`src/rtl/signed_shift_accum.sv`:
```
// Purpose: accumulates signed, segment-shifted LUT patterns into a wide two's-complement group sum.
// Latency: the result is valid on the cycle after the in_last term is accepted.
// Backpressure: the result is held until out_ready. in_ready is low while a result is held (one dead cycle per group).
module signed_shift_accum #(
    parameter int ACC_W    = 72,
    parameter int SEG_W    = 3,
    parameter int SEG_STEP = 8,
    parameter int CNT_W    = 16
) (
    input  logic             clk,
    input  logic             rst_n,
    input  logic             in_valid,
    output logic             in_ready,
    input  logic             in_sign,
    input  logic [SEG_W-1:0] in_seg,
    input  logic [8:0]       in_pattern,
    input  logic             in_last,
    output logic             out_valid,
    input  logic             out_ready,
    output logic [ACC_W-1:0] out_sum,
    output logic [CNT_W-1:0] out_count,
    output logic             out_overflow
);

    // Wide enough to hold the pattern at the largest segment offset, so truncated bits stay visible.
    localparam int WIDE_W = ACC_W + 9 + ((1 << SEG_W) - 1) * SEG_STEP;

    typedef enum logic [1:0] {S_EMPTY, S_ACCUM, S_DRAIN} state_t;

    state_t             r_state;
    state_t             w_state_nxt;
    logic               w_in_rdy;
    logic               w_accept;

    logic [ACC_W-1:0]   r_acc;
    logic [CNT_W-1:0]   r_cnt;
    logic               r_ovf;
    logic               r_out_vld;
    logic [ACC_W-1:0]   r_out_sum;
    logic [CNT_W-1:0]   r_out_cnt;
    logic               r_out_ovf;

    logic [31:0]        w_shamt;
    logic [WIDE_W-1:0]  w_wide;
    logic [ACC_W-1:0]   w_term;
    logic               w_trunc;
    logic [ACC_W-1:0]   w_acc_nxt;
    logic               w_sgn_ovf;
    logic               w_term_ovf;
    logic [CNT_W-1:0]   w_cnt_nxt;

    assign w_accept = in_valid & w_in_rdy;

    // Term formation and signed add/sub, with the overflow judged on the ACC_W-bit operands.
    always_comb begin
        w_shamt    = 32'(in_seg) * 32'(SEG_STEP);
        w_wide     = WIDE_W'(in_pattern) << w_shamt;
        w_term     = w_wide[ACC_W-1:0];
        w_trunc    = |w_wide[WIDE_W-1:ACC_W];
        w_acc_nxt  = in_sign ? (r_acc - w_term) : (r_acc + w_term);
        if (in_sign) begin
            w_sgn_ovf = (r_acc[ACC_W-1] != w_term[ACC_W-1]) && (w_acc_nxt[ACC_W-1] != r_acc[ACC_W-1]);
        end else begin
            w_sgn_ovf = (r_acc[ACC_W-1] == w_term[ACC_W-1]) && (w_acc_nxt[ACC_W-1] != r_acc[ACC_W-1]);
        end
        w_term_ovf = w_trunc | w_sgn_ovf;
        w_cnt_nxt  = (&r_cnt) ? r_cnt : (r_cnt + 1'b1);
    end

    // Next-state and in_ready decode. in_ready depends only on the state, never on out_ready.
    always_comb begin
        w_state_nxt = r_state;
        w_in_rdy    = 1'b0;
        case (r_state)
            S_EMPTY, S_ACCUM: begin
                w_in_rdy = 1'b1;
                if (w_accept) begin
                    w_state_nxt = in_last ? S_DRAIN : S_ACCUM;
                end
            end
            S_DRAIN: begin
                if (out_ready) begin
                    w_state_nxt = S_EMPTY;
                end
            end
            default: w_state_nxt = S_EMPTY;
        endcase
    end

    // State register.
    always_ff @(posedge clk or negedge rst_n) begin
        if (!rst_n) begin
            r_state <= S_EMPTY;
        end else begin
            r_state <= w_state_nxt;
        end
    end

    // Accumulator, counter and sticky overflow. The result is captured and the group state is cleared on the last term.
    always_ff @(posedge clk or negedge rst_n) begin
        if (!rst_n) begin
            r_acc     <= '0;
            r_cnt     <= '0;
            r_ovf     <= 1'b0;
            r_out_vld <= 1'b0;
            r_out_sum <= '0;
            r_out_cnt <= '0;
            r_out_ovf <= 1'b0;
        end else begin
            if (w_accept) begin
                if (in_last) begin
                    r_out_sum <= w_acc_nxt;
                    r_out_cnt <= w_cnt_nxt;
                    r_out_ovf <= r_ovf | w_term_ovf;
                    r_out_vld <= 1'b1;
                    r_acc     <= '0;
                    r_cnt     <= '0;
                    r_ovf     <= 1'b0;
                end else begin
                    r_acc     <= w_acc_nxt;
                    r_cnt     <= w_cnt_nxt;
                    r_ovf     <= r_ovf | w_term_ovf;
                end
            end
            if ((r_state == S_DRAIN) && out_ready) begin
                r_out_vld <= 1'b0;
            end
        end
    end

    assign in_ready     = w_in_rdy;
    assign out_valid    = r_out_vld;
    assign out_sum      = r_out_sum;
    assign out_count    = r_out_cnt;
    assign out_overflow = r_out_ovf;

endmodule

```
`config.mk`:
```
export PLATFORM = asap7
export DESIGN_NAME = signed_shift_accum
export DESIGN_NICKNAME = d
export VERILOG_FILES = /design/src/rtl/signed_shift_accum.sv
export SDC_FILE = /design/constraint.sdc
export NUM_CORES = 1
export LEC_CHECK = 0
export ABC_AREA = 1
export BUFFER_PORTS_ARGS = -buffer_cell BUFx3_ASAP7_75t_R
export CORE_UTILIZATION = 29
export CORNER = WC
export CTS_CLUSTER_DIAMETER = 40
export DETAILED_ROUTE_END_ITERATION = 8
export SLEW_MARGIN = 20
export SYNTH_ARGS = -nofsm -noshare
export SYNTH_HDL_FRONTEND = slang
export SYNTH_SLANG_ARGS = --single-unit
export TNS_END_PERCENT = 30
```
`constraint.sdc`:
```
# times in ps, capacitances in fF
create_clock -name clk -period 1105 [get_ports clk]
set_input_delay 110.5 -clock clk [delete_from_list [all_inputs] [get_ports clk]]
set_output_delay 110.5 -clock clk [all_outputs]
set_load 10 [all_outputs]
```
# Word level (Yosys, flattened, before mapping)
# Cells that the tools add are included.
[word_totals]
ff_bits = 181
latch_bits = 0
mem_bits_rw = 0
mem_bits_ro = 0
inputBits = 18
output_inout_bits = 91
wordCells = 48
memories = 0
[classes]
add_sub_neg = 3
n_mul = 0
div_mod_pow = 0
magnitude_cmp = 0
eq_ne = 7
n_shift = 1
mux = 14
bitwise_logic = 3
n_reduce_logical = 12
[op_table]
columns = ["op", "n"]
rows = [
  ["72-bit 2-to-1 mux", 2],
  ["9-bit by 6-bit left shift with 137-bit output", 1],
  ["72-bit adder", 1],
  ["72-bit subtractor", 1],
  ["65-bit OR reduction", 1],
  ["16-bit 2-to-1 mux", 2],
  ["16-bit by 1-bit adder with 16-bit output (second input constant)", 1],
  ["16-bit AND reduction", 1],
  ["1-bit 2-to-1 mux", 6],
  ["2-bit 2-to-1 mux", 3],
  ["2-bit AND reduction", 3],
  ["2-bit != test (second input constant)", 2],
  ["2-bit case mux with 2 select lines", 1],
  ["2-bit nonzero test", 2],
  ["1-bit logical AND", 3],
  ["2-bit by 1-bit equality test with 1-bit output (second input constant)", 1],
  ["2-bit equality test (second input constant)", 1],
  ["2-bit zero test", 1],
  ["1-bit != test", 2],
  ["1-bit OR", 2],
  ["2-bit OR reduction", 1],
  ["1-bit bitwise AND", 1],
  ["1-bit equality test", 1],
]

# Logic depth before layout (Yosys ltp)
# Gate-level depths: netlist (run 1).
[logic_depth]
depth_word = 9
mapped_depth = 29
ltp_nobuf = 27

# Least setup slack after synthesis (run 1)
# No wires, ideal clock.
[synth_timing]
path_kind = "input to register"
start = "in in_seg[0]"
end = "reg r_acc[71]"
setup_ps = 40.4
arrival_time_ps = 867.7
required_ps = 1064.6
setup_slack_ps = 196.9
cell_stages = 23
path_buffers = 3
path_cell_list = "BUFx12f -> INVx8 -> BUFx12f -> BUFx12f -> AND4x2 -> NOR2x1 -> NAND2x2 -> OAI21x1 -> NAND3x2 -> NOR2x2 -> NAND2x1 -> XNOR2x2 -> NAND2x1 -> NAND2x1 -> NAND2x1 -> NOR2x1 -> AND2x2 -> OAI21x1 -> NAND2x1 -> NAND2x2 -> NAND2x2 -> XOR2x1 -> OAI22x1"
[synth_via]
elab_chain_cells = 4
elab_cells_between_ends = 5
cone_classes = "add/sub (2); shift (1); mux (2)"
[synth_lines]
columns = ["element", "line_no", "source"]
rows = [
  ["from (decl)", "15", "input logic [SEG_W-1:0] in_seg,"],
  ["9-bit by 6-bit left shift with 137-bit output *", "57", "w_wide = WIDE_W'(in_pattern) << w_shamt;"],
  ["72-bit adder / 72-bit subtractor (equally long branches)", "60", "w_acc_nxt = in_sign ? (r_acc - w_term) : (r_acc + w_term);"],
  ["72-bit 2-to-1 mux *", "60", ""],
  ["72-bit 2-to-1 mux *", "111", "if (in_last) begin"],
  ["to (signal assigned)", "120", "r_acc <= w_acc_nxt;"],
  ["to (decl)", "35", "logic [ACC_W-1:0] r_acc;"],
]
# Mark *: on every way between the ends. The rest lies on a longest branch, timed or not.
# A chain may end at the register's enable or synchronous reset.

# Worst setup path after layout (run 1)
[layout_timing]
start = "in in_seg[1]"
end = "reg r_out_sum[66], in the netlist out_sum[66]"
[layout_via]
elab_chain_cells = 3
elab_cells_between_ends = 4
cone_classes = "add/sub (2); shift (1); mux (1)"
[layout_lines]
columns = ["element", "line_no", "source"]
rows = [
  ["9-bit by 6-bit left shift with 137-bit output *", "57", ""],
  ["72-bit adder / 72-bit subtractor (equally long branches)", "60", ""],
  ["72-bit 2-to-1 mux *", "60", ""],
  ["to (signal assigned)", "112", "r_out_sum <= w_acc_nxt;"],
  ["to (decl)", "39", "logic [ACC_W-1:0] r_out_sum;"],
]
# Marks and branches as above.

==> results.md, run 1 <==
* DPL Wire Length at 6.704 mm
* M4 routed WL at 620 um
* Unrepaired setup endpoints after global routing: no
* ANT nets after route at 0
* Most frequent CP cell: NAND2x1
* First-pass GRT wire length at 11.86 mm
* Pwr/cell area at ~3700 nW/um^2
* CP endpoint kind: flop
* Critical path type: input pin to flop
* Cts hold-fix bufs at 1
* Die area at 1215 um^2
* Worst-margin pin slew at 224.0 ps
* PortBufs at 108
* Cell row count at 121
* CORE AREA at 1073 um^2
* Multi-input combinational cell area at roughly 210 um^2
* Static Leak at 3383 nW
* Final hold slack at 11.34 ps
* Sequential area share after synthesis at 0.2191
* Top_reg_cell synth: DFFASRHQNx1
* Finish-stage setup viols at 0
* DRC at 0
* M3 wire length at 3.868 mm
* Fill count at 5,243
* Clk root buf: BUFx8
* CTS sink cnt at 181
* DIE HEIGHT at 34.86 um
* Commonest non-fill, non-tap cell in the layout: INVx1
* Syn_area_per_cell at 0.1117 um^2
* Final period util at 0.8785
* DR pass1 iterations at 5
* CTS tree: done
* Gr usage total at 0.07840
* Yosys reg bits at roughly 180
* Maximum clock insertion buffer count at 2
* Die width at 34.86 um
* Synth cell types at 50
* Max-Cap Viols at 0
* Number of vias after detailed routing at 23.27k
* Wl on M2 at roughly 3.3 mm
* WL/cell at 2.347 um
* Power consumption at 1.280 mW
* Sum Neg Setup Slack at 0 ps
* Register Area at 68.61 um^2
* CP Data Arrival Time at around 1000 ps
* Vias per cell at around 6.9
* Slowest stage delay, CP at between 70 and 80 ps
* Area grow syn2layout at 9.305%
* Final min period at slightly below 1000 ps
* Vias in the first global route at 20.70k
* H-tree levels at 4
* Status: complete, no violations
* Hold Path Class: input pin to async pin
* Worst VDD drop at 1413 uV
* Slew HR at 0.3000
* RePlAce Congestion at between 0.6 and 0.7
* WL final at 7.932 mm
* Crit-path max FO at 18
* Mapped Area at around 310 um^2
* Launch point of the worst reg-to-reg path: r_acc[0]
* Worst-Skew Late Latency at about 130 ps
* Clock Skew at 18.95 ps
* Post-synth ARST share at 1.000
* Ys Warns at 1
* Antenna cells at 0
* Mapped Cells at 2,805
* Crit path launch type: input pin
* Post-CTS Setup Bufs at 0
* TritonCTS Buffers at 17
* CP Launch Point: in_seg[1]
* Achievable clock frequency at 1030 MHz
* Final Slew Violations at 0
* IO Pins at 109
* Total gr overflow at 0
* Slowest-stage cell, CP: XOR2x2
* Final Hold Viols at 0
* Share of cells above drive strength 1 at 0.1567
* Initial DRC count at ~330
* Largest net degree at the start of global routing at 63
* WP data required at 1176 ps
* Starting Density at 0.2920
* CTS clk-pin slew, worst paths at 24 ps
* Commonest cells after routing, fill and taps aside: INVx1, NOR2x1, NAND2x1
* Post_cts resized at 0
* Final nets at 3,082
stage by stage:
step	util	setup slack [ps]	std cells	instance area [um^2]
floorplan	-	196.9	2985	321.1
global placement	0.3114	34.05	3346	334.0
detailed placement	0.3114	25.40	3346	334.0
CTS	0.3192	155.6	3379	342.4
global route	0.3192	99.30	3379	342.4
finish	0.3192	134.3	3379	342.4
critical path: cells and delay by family:
family	cells	cell delay, ps
AND/OR/NAND/NOR	13	445
buffers and inverters	6	213
XOR/XNOR	1	71
AO/OA/AOI/OAI	6	189
report_power, final:
part,switching [mW],total (mW),internal [mW]
Sequential,0.0463,0.258,0.211
Combinational,0.552,0.852,0.297
Clock,0.0754,0.170,0.0946
Total,0.673,1.28,0.603
cells in the mapped netlist, types with 36 or more instances:
library cell    n  area, um^2
NAND3x1        51       8.179
AO21x1        131       11.46
AOI21x1       276       32.19
BUFx2          49       3.572
INVx1         524       22.92
NAND2x1       387       33.85
XOR2x2         89       14.27
AND3x1         45       3.937
AND2x2        101       8.835
DFFASRHQNx1   181       68.61
OAI21x1       269       31.38
NOR2x1        447       39.10
AO22x1         36       4.724
final cells by class:
type / instances / share of cell area
multi-input combinational: 1997 / 0.6185
tie: 181 / 0.02313
tap: 303 / 0.02581
sequential: 181 / 0.2004
inverter: 545 / 0.07125
clock buffer: 19 / 0.01669
clock inverter: 13 / 0.007581
timing repair buffer: 140 / 0.03667
path summary, 6_finish.rpt:
kind / endpoint / cells past startpoint / slack, ps
worst min-delay path: r_state[1] / 2 / 11
worst min register to register: r_acc[34] / 1 / 83
min in group clk: r_state[1] / 2 / 12
worst max-delay path: out_sum[66] / 26 / 134
max in group asynchronous: r_acc[34] / 3 / 875
worst max register to register: r_acc[68] / 18 / 342
registers in the layout (all words and copies together), names as in the netlist:
| signal | count |
|---|---|
| out_valid | 1 |
| r_acc | 72 |
| r_ovf | 1 |
| r_cnt | 16 |
| r_state | 2 |
| out_count | 16 |
| out_overflow | 1 |
| out_sum | 72 |
per-layer routing:
metal	track usage	share of wire
M2	0.1939	0.42
M3	0.1578	0.49
M4	0.01826	0.078
M5	0.01096	0.014
M6	0	0.00025
M7	0	0
cell families (layout without fill, tap and decap cells):
kind of cell | Yosys count | count (layout) | synth area share
AND/OR/NAND/NOR | 1099 | 1099 | 0.3326
AO/OA/AOI/OAI | 776 | 776 | 0.2813
buffers and inverters | 626 | 717 | 0.1048
flip-flops | 181 | 181 | 0.2191
XOR/XNOR | 113 | 113 | 0.05810
adder cells (fa/ha/maj) | 9 | 9 | 0.004003
other | 1 | 181 | 0.0001397
Note: power is estimated with default switching activity, not from simulation.
==> inputs of run 2 (changes only) <==
--- a/config.mk
+++ b/config.mk
@@ -8,8 +8,9 @@
 export ABC_AREA = 1
 export BUFFER_PORTS_ARGS = -buffer_cell BUFx3_ASAP7_75t_R
-export CORE_UTILIZATION = 29
+export CORE_UTILIZATION = 50
 export CORNER = WC
 export CTS_CLUSTER_DIAMETER = 40
 export DETAILED_ROUTE_END_ITERATION = 8
+export PLACE_DENSITY = 0.69
 export SLEW_MARGIN = 20
 export SYNTH_ARGS = -nofsm -noshare
==> constraint.sdc (replaced) <==
# times in ps, capacitances in fF
create_clock -name clk -period 1105 [get_ports clk]
set_input_delay 110.5 -clock clk [delete_from_list [all_inputs] [get_ports clk]]
set_output_delay 110.5 -clock clk [all_outputs]
set_load 5 [all_outputs]
==> run 2 against run 1 <==
Compared with the run above: setup slack better by 3.3 ps; critical endpoint is now r_acc[68]; clock skew fell by 1.7 ps; critical path depth is 1 lower; sequential power about the same; total power shrank 5.5%; maximum frequency increased by 0.35%; utilization rose by 23 points.
==> results.md, run 2 (synthesis results as in run 1) <==
* Finished Cell Area at 338.0 um^2 (was 342.4 um^2)
* R2R depth at 18 (unchanged)
* Share of cells above drive strength 1 at 0.1561 (was 0.1567)
* Hold path depth at 2
* Max-Cap Viols at 0 (unchanged)
* Initial DRC count at 333 (was 329)
* Final Slew Violations at 0 (unchanged)
* Worst-Skew Late Latency at 128 ps (was 130 ps)
* Starting Density at 0.5043 (was 0.2920)
* Status: complete, no violations (unchanged)
* Pwr/cell area at 3580 nW/um^2 (was 3739 nW/um^2)
* Post-place instance area at 330.3 um^2 (was 334.0 um^2)
* Clock Skew at 17.25 ps (was 18.95 ps)
* CP endpoint kind: flop (unchanged)
* DR pass1 iterations at 4 (was 5)
* Final Hold Viols at 0 (unchanged)
* Worst VDD drop at 1414 uV (was 1413 uV)
* Hold_sp: in_last
* Vias per cell at 7.294 (was 6.886)
* RePlAce Congestion at 0.6522 (was 0.6055)
* Total gr overflow at 0 (unchanged)
* Antenna cells at 0 (unchanged)
* Min-Delay Endpoint: r_state[1]
* WL/cell at 2.311 um (was 2.347 um)
* WL final at 7.528 mm (was 7.932 mm)
* Die width at 27.03 um (was 34.86 um)
* Post_cts resized at 0 (unchanged)
* Area grow syn2layout at 7.923% (was 9.305%)
* Maximum clock insertion buffer count at 2 (unchanged)
* Post-CTS Setup Bufs at 0 (unchanged)
* Launch point of the worst reg-to-reg path: r_acc[0] (unchanged)
* DPL Wire Length at 6.290 mm (was 6.704 mm)
* Commonest non-fill, non-tap cell in the layout: INVx1 (unchanged)
* Worst-margin pin slew at 249.0 ps (was 224.0 ps)
* Vias in the first global route at 21.56k (was 20.70k)
* TritonCTS Buffers at 17 (unchanged)
* First-pass GRT wire length at 11.52 mm (was 11.86 mm)
* CTS tree: done (unchanged)
* Worst flop-to-flop path endpoint: r_acc[68] (unchanged)
* CP Data Arrival Time at 1043 ps (was 1042 ps)
* Cell row count at 92 (was 121)
* Largest net degree at the start of global routing at 62 (was 63)
* Final nets at 3,080 (was 3,082)
* Static Leak at 3374 nW (was 3383 nW)
* Finish-stage setup viols at 0 (unchanged)
* Die area at 730.5 um^2 (was 1215 um^2)
* Final period util at 0.8755 (was 0.8785)
* CTS clk-pin slew, worst paths at 24 ps (about the same)
* IO Pins at 109 (unchanged)
* CTS sink cnt at 181 (unchanged)
* WP data required at 1180 ps (was 1176 ps)
* Achievable clock frequency at 1034 MHz (was 1030 MHz)
* Number of vias after detailed routing at 23.76k (was 23.27k)
* Cts hold-fix bufs at 1 (unchanged)
* Sum Neg Setup Slack at 0 ps (unchanged)
* PortBufs at 108 (unchanged)
* ANT nets after route at 0 (unchanged)
* Crit path launch type: input pin (unchanged)
* Critical path type: input pin to flop (unchanged)
* Hold Path Class: input pin to flop (was input pin to async pin)
* Crit-path max FO at 22 (was 18)
* DIE HEIGHT at 27.03 um (was 34.86 um)
* Gr usage total at 0.1244 (was 0.07840)
* CORE AREA at 621.1 um^2 (was 1073 um^2)
* Slew HR at 0.2219 (was 0.3000)
* Commonest cells after routing, fill and taps aside: INVx1, NOR2x1, NAND2x1 (unchanged)
* Final min period at 967.4 ps (was 970.7 ps)
* H-tree levels at 4 (unchanged)
* Clk root buf: BUFx8 (unchanged)
* Reg2Reg Setup Slack at 346 ps (was 342 ps)
* DRC at 0 (unchanged)
* Unrepaired setup endpoints after global routing: no (unchanged)
==> run 2: changes by cell type in the layout (fill, tap and decap cells not counted) <==
cell          change
CKINVDCx6p67      -1
INVx4             +2
BUFx3             +1
BUFx2             -2
INVx6             +1
BUFx5             -1
INVx5             +1
BUFx10            -2
CKINVDCx5p33      -1
==> run 2: layout make-up <==
| cell class | instances | area, um^2 |
|---|---|---|
| Sequential cell | 181 | 68.61 |
| Clock buffer | 17 | 5.307 |
| Clock inverter | 15 | 2.318 |
| Fill cell | 3412 | 283.0 |
| Multi-Input combinational cell | 1997 | 211.7 |
| Inverter | 545 | 24.39 |
| Tie cell | 181 | 7.917 |
| Timing Repair Buffer | 138 | 12.38 |
| Tap cell | 184 | 5.365 |
==> run 2: routing by layer <==
metal  vias to the layer above  routed length (um)  GRT usage
M1                        9113                   -          -
M2                       13201                2780     0.2880
M3                        1295                3828     0.2604
M4                         152                 732    0.03147
M5                           2                 173    0.02344
M6                           0                  12          0
M7                           -                   0          0
==> run 2: worst max path at each step <==
stage / from / cells after the start / slack, ps / endpoint
after floorplan: in_seg[0] / 23 / 197 / r_acc[71]
after global placement: in_seg[2] / 23 / 40 / out_sum[69]
after detailed placement: in_seg[1] / 25 / 32 / r_acc[69]
after CTS: in_seg[0] / 25 / 156 / r_acc[68]
after global routing: in_seg[1] / 27 / 109 / out_sum[58]
final: in_seg[0] / 25 / 138 / r_acc[68]
==> run 2: report_power, final <==
| part | internal [mW] | total, mW | switching, mW | leakage [nW] |
|---|---|---|---|---|
| logic | 0.295 | 0.789 | 0.490 | 2830 |
| clock network | 0.0893 | 0.164 | 0.0742 | 146 |
| registers | 0.211 | 0.258 | 0.0458 | 397 |
| total | 0.596 | 1.21 | 0.611 | 3370 |
==> run 2: critical path, stage by stage <==
cell,delay [ps]
BUFx3,54
INVx8,38
NAND2x1,37
NOR2x1,31
OAI21x1,59
NAND2x2,42
NOR2x2,45
NAND2x2,37
INVx3,19
NAND2x2,18
OAI21x1,88
AND2x4,57
OAI21x1,30
NAND2x2,39
NOR2x1,34
AND2x2,45
INVx2,15
NOR2x1,25
NAND2x1,33
AOI21x1,37
NAND2x1,40
INVx1,23
OAI21x1,23
NAND2x1,24
OAI21x1,22
==> run 2: stage by stage <==
stage / total power [mW] / utilization / setup WS, ps / instances / hold WS (ps)
final: 1.210 / 0.5443 / 137.6 / 3258 / 14.32
after floorplan: 0.9120 / - / 196.9 / 2985 / 78.98
after global routing: 1.258 / 0.5443 / 108.9 / 3258 / 4.269
after detailed placement: 1.044 / 0.5319 / 32.44 / 3225 / 83.92
after global placement: 1.037 / 0.5319 / 40.05 / 3225 / 83.61
after CTS: 1.213 / 0.5443 / 156.0 / 3258 / 18.51
==> inputs of run 3 (changes only) <==
CELL_PAD_IN_SITES_DETAIL_PLACEMENT = 0   (was default)
CELL_PAD_IN_SITES_GLOBAL_PLACEMENT = 1   (was default)
PLACE_DENSITY = default   (was 0.69)
PLACE_DENSITY_LB_ADDON = 0.1   (was default)
==> run 3 against run 2 <==
Compared with the run above: clock skew is 7.6 ps higher; utilization is 0.27 points higher; first-iteration DRC count is 43% higher; combinational power hardly changed; final cell count is 0.43% higher; non-clock buffer count is 14 higher; global-route usage is 0.49 points higher; sequential share of layout area is 0.10 points lower; maximum frequency is 2.1% lower; via count is 0.26% higher; critical path depth is 3 lower; wire length is 4.2% higher; critical endpoint is now r_acc[53].
==> results.md, run 3 (synthesis results as in run 1) <==
* Vias in the first global route at 21.54k (was 21.56k)
* Switching share of power at 0.5052 (was 0.5045)
* Crit-path max FO at 16 (was 22)
* Cts hold-fix bufs at 1 (unchanged)
* Critical path type: input pin to flop (unchanged)
* Vias per cell at 7.281 (was 7.294)
* Net load switching power at 0.6148 mW (was 0.6105 mW)
* H-tree levels at 4 (unchanged)
* Unrepaired setup endpoints after global routing: no (unchanged)
* CTS tree: done (unchanged)
* TritonCTS Buffers at 17 (unchanged)
* Crit path launch type: input pin (unchanged)
* PortBufs at 108 (unchanged)
* Register Area at 68.61 um^2 (unchanged)
* DIE HEIGHT at 27.03 um (unchanged)
* CORE AREA at 621.1 um^2 (unchanged)
* Hold Path Class: input pin to async pin (was input pin to flop)
* R2R depth at 18 (unchanged)
* Achievable clock frequency at 1012 MHz (was 1034 MHz)
* Clock Skew at 24.85 ps (was 17.25 ps)
* Final period util at 0.8940 (was 0.8755)
* Die area at 730.5 um^2 (unchanged)
* CP endpoint kind: flop (unchanged)
* Number of vias after detailed routing at 23.83k (was 23.76k)
* Share of cells above drive strength 1 at 0.1600 (was 0.1561)
* Final hold slack at 6.298 ps (was 14.32 ps)
* Multi-input combinational cell area at 211.7 um^2 (unchanged)
* Worst-Skew Late Latency at 135 ps (was 128 ps)
* Final Hold Viols at 0 (unchanged)
* Clk pwr share at 0.139 (was 0.135)
* RePlAce Congestion at 0.6320 (was 0.6522)
* Worst VDD drop at 1413 uV (was 1414 uV)
* Total gr overflow at 0 (unchanged)
* Antenna cells at 0 (unchanged)
* CP Data Arrival Time at 1060 ps (was 1043 ps)
* Finish-stage setup viols at 0 (unchanged)
* WL/cell at 2.397 um (was 2.311 um)
* DR pass1 iterations at 4 (unchanged)
* CTS sink cnt at 181 (unchanged)
* Slew HR at 0.2887 (was 0.2219)
* Initial DRC count at 477 (was 333)
* DRC at 0 (unchanged)
* Static Leak at 3402 nW (was 3374 nW)
* Seq pwr share at 0.212 (was 0.213)
* Status: complete, no violations (unchanged)
* ANT nets after route at 0 (unchanged)
* Commonest cells after routing, fill and taps aside: INVx1, NOR2x1, NAND2x1 (unchanged)
* CTS clk-pin slew, worst paths at 26 ps (was 24 ps)
* Final Slew Violations at 0 (unchanged)
* Largest net degree at the start of global routing at 60 (was 62)
* Worst flop-to-flop path endpoint: r_acc[60] (was r_acc[68])
* Wl on M2 at 3.133 mm (was 2.780 mm)
* Pwr/cell area at 3583 nW/um^2 (was 3580 nW/um^2)
* WP data required at 1177 ps (was 1180 ps)
* M4 routed WL at 648 um (was 732 um)
* Commonest non-fill, non-tap cell in the layout: INVx1 (unchanged)
* Max-Cap Viols at 0 (unchanged)
* Worst-margin pin slew at 227.6 ps (was 249.0 ps)
* Logic pwr share at 0.649 (was 0.652)
* Final nets at 3,094 (was 3,080)
* Gr usage total at 0.1293 (was 0.1244)
* Final min period at 987.8 ps (was 967.4 ps)
* WL final at 7.843 mm (was 7.528 mm)
* M3 wire length at 3.905 mm (was 3.828 mm)
* Maximum clock insertion buffer count at 2 (unchanged)
* Starting Density at 0.5043 (unchanged)
* DPL Wire Length at 6.629 mm (was 6.290 mm)
* Post-CTS Setup Bufs at 0 (unchanged)
* Launch point of the worst reg-to-reg path: r_acc[0] (unchanged)
* First-pass GRT wire length at 11.78 mm (was 11.52 mm)
* Fill count at 3,623 (was 3,412)
* Non-filler cells, final at 3,272 (was 3,258)
* Die width at 27.03 um (unchanged)
* IO Pins at 109 (unchanged)
* Power consumption at 1.217 mW (was 1.210 mW)
* Area grow syn2layout at 8.468% (was 7.923%)
* Cell row count at 92 (unchanged)
* Reg2Reg Setup Slack at 354 ps (was 346 ps)
* Post_cts resized at 0 (unchanged)
* Clk root buf: BUFx8 (unchanged)
* Placed Instances at 3,237 (was 3,225)
* Int Pwr at 0.5989 mW (was 0.5963 mW)
-- run 3: cell types whose count changed in the layout (fill, tap and decap cells not counted), sizes merged --
cell and change:
BUF +14, CKINVDC +2, INV -2
-- run 3: how the worst max path moves through the flow --
stage | slack (ps) | cells past startpoint | end | startpoint
after floorplan | 197 | 23 | r_acc[71] | in_seg[0]
after global placement | 5 | 22 | r_acc[53] | in_seg[0]
after detailed placement | -2 | 22 | r_acc[53] | in_seg[0]
after CTS | 120 | 22 | r_acc[53] | in_seg[0]
after global routing | 78 | 22 | r_acc[53] | in_seg[0]
final | 117 | 22 | r_acc[53] | in_seg[0]
-- run 3: layout make-up --
class,count,area share
Timing Repair Buffer,152,0.03978
Tie cell,181,0.02330
Clock inverter,15,0.008497
Sequential cell,181,0.2020
Inverter,545,0.07180
Tap cell,184,0.01579
Clock buffer,17,0.01562
Multi-Input combinational cell,1997,0.6232
-- run 3: critical path, cell delays in order --
cell,delay (ps)
BUFx3,57
BUFx2,66
NAND3x1,41
BUFx2,58
AOI21x1,23
NOR2x1,29
AO21x2,57
INVx1,61
NOR2x1,53
NAND2x1,61
NAND2x1,32
AOI21x1,26
NOR2x1,38
NOR2x1,47
NAND2x1,38
NOR2x1,36
AND2x4,37
INVx2,12
AOI21x1,52
NOR2x1,36
XOR2x2,53
OAI22x1,22
-- run 3: stage by stage --
| stage | instance area (um^2) | setup TNS (ps) | utilization | worst slack [ps] |
|---|---|---|---|---|
| floorplan | 321.1 | 0 | - | 196.9 |
| global route | 339.7 | 0 | 0.5470 | 77.96 |
| finish | 339.7 | 0 | 0.5470 | 117.2 |
| detailed placement | 331.1 | -2.121 | 0.5331 | -2.034 |
| CTS | 339.4 | 0 | 0.5465 | 120.4 |
| global placement | 331.1 | 0 | 0.5331 | 4.969 |
-- run 3: power groups by stage --
stage                     logic [mW]  clock network [mW]  registers, mW
after detailed placement       0.789                   0          0.260
final                          0.790               0.169          0.258
after CTS                      0.791               0.171          0.258
after global routing           0.828               0.177          0.262
after floorplan                0.661                   0          0.251
after global placement         0.784                   0          0.260
-- run 3: routing by layer --
metal / track usage / part of all wire / vias to the layer above
M1: - / - / 9143
M4: 0.02662 / 0.083 / 149
M5: 0.02382 / 0.020 / 2
M2: 0.3100 / 0.40 / 13333
M6: 0 / 0 / 0
M7: 0 / 0 / -
M3: 0.2670 / 0.50 / 1198
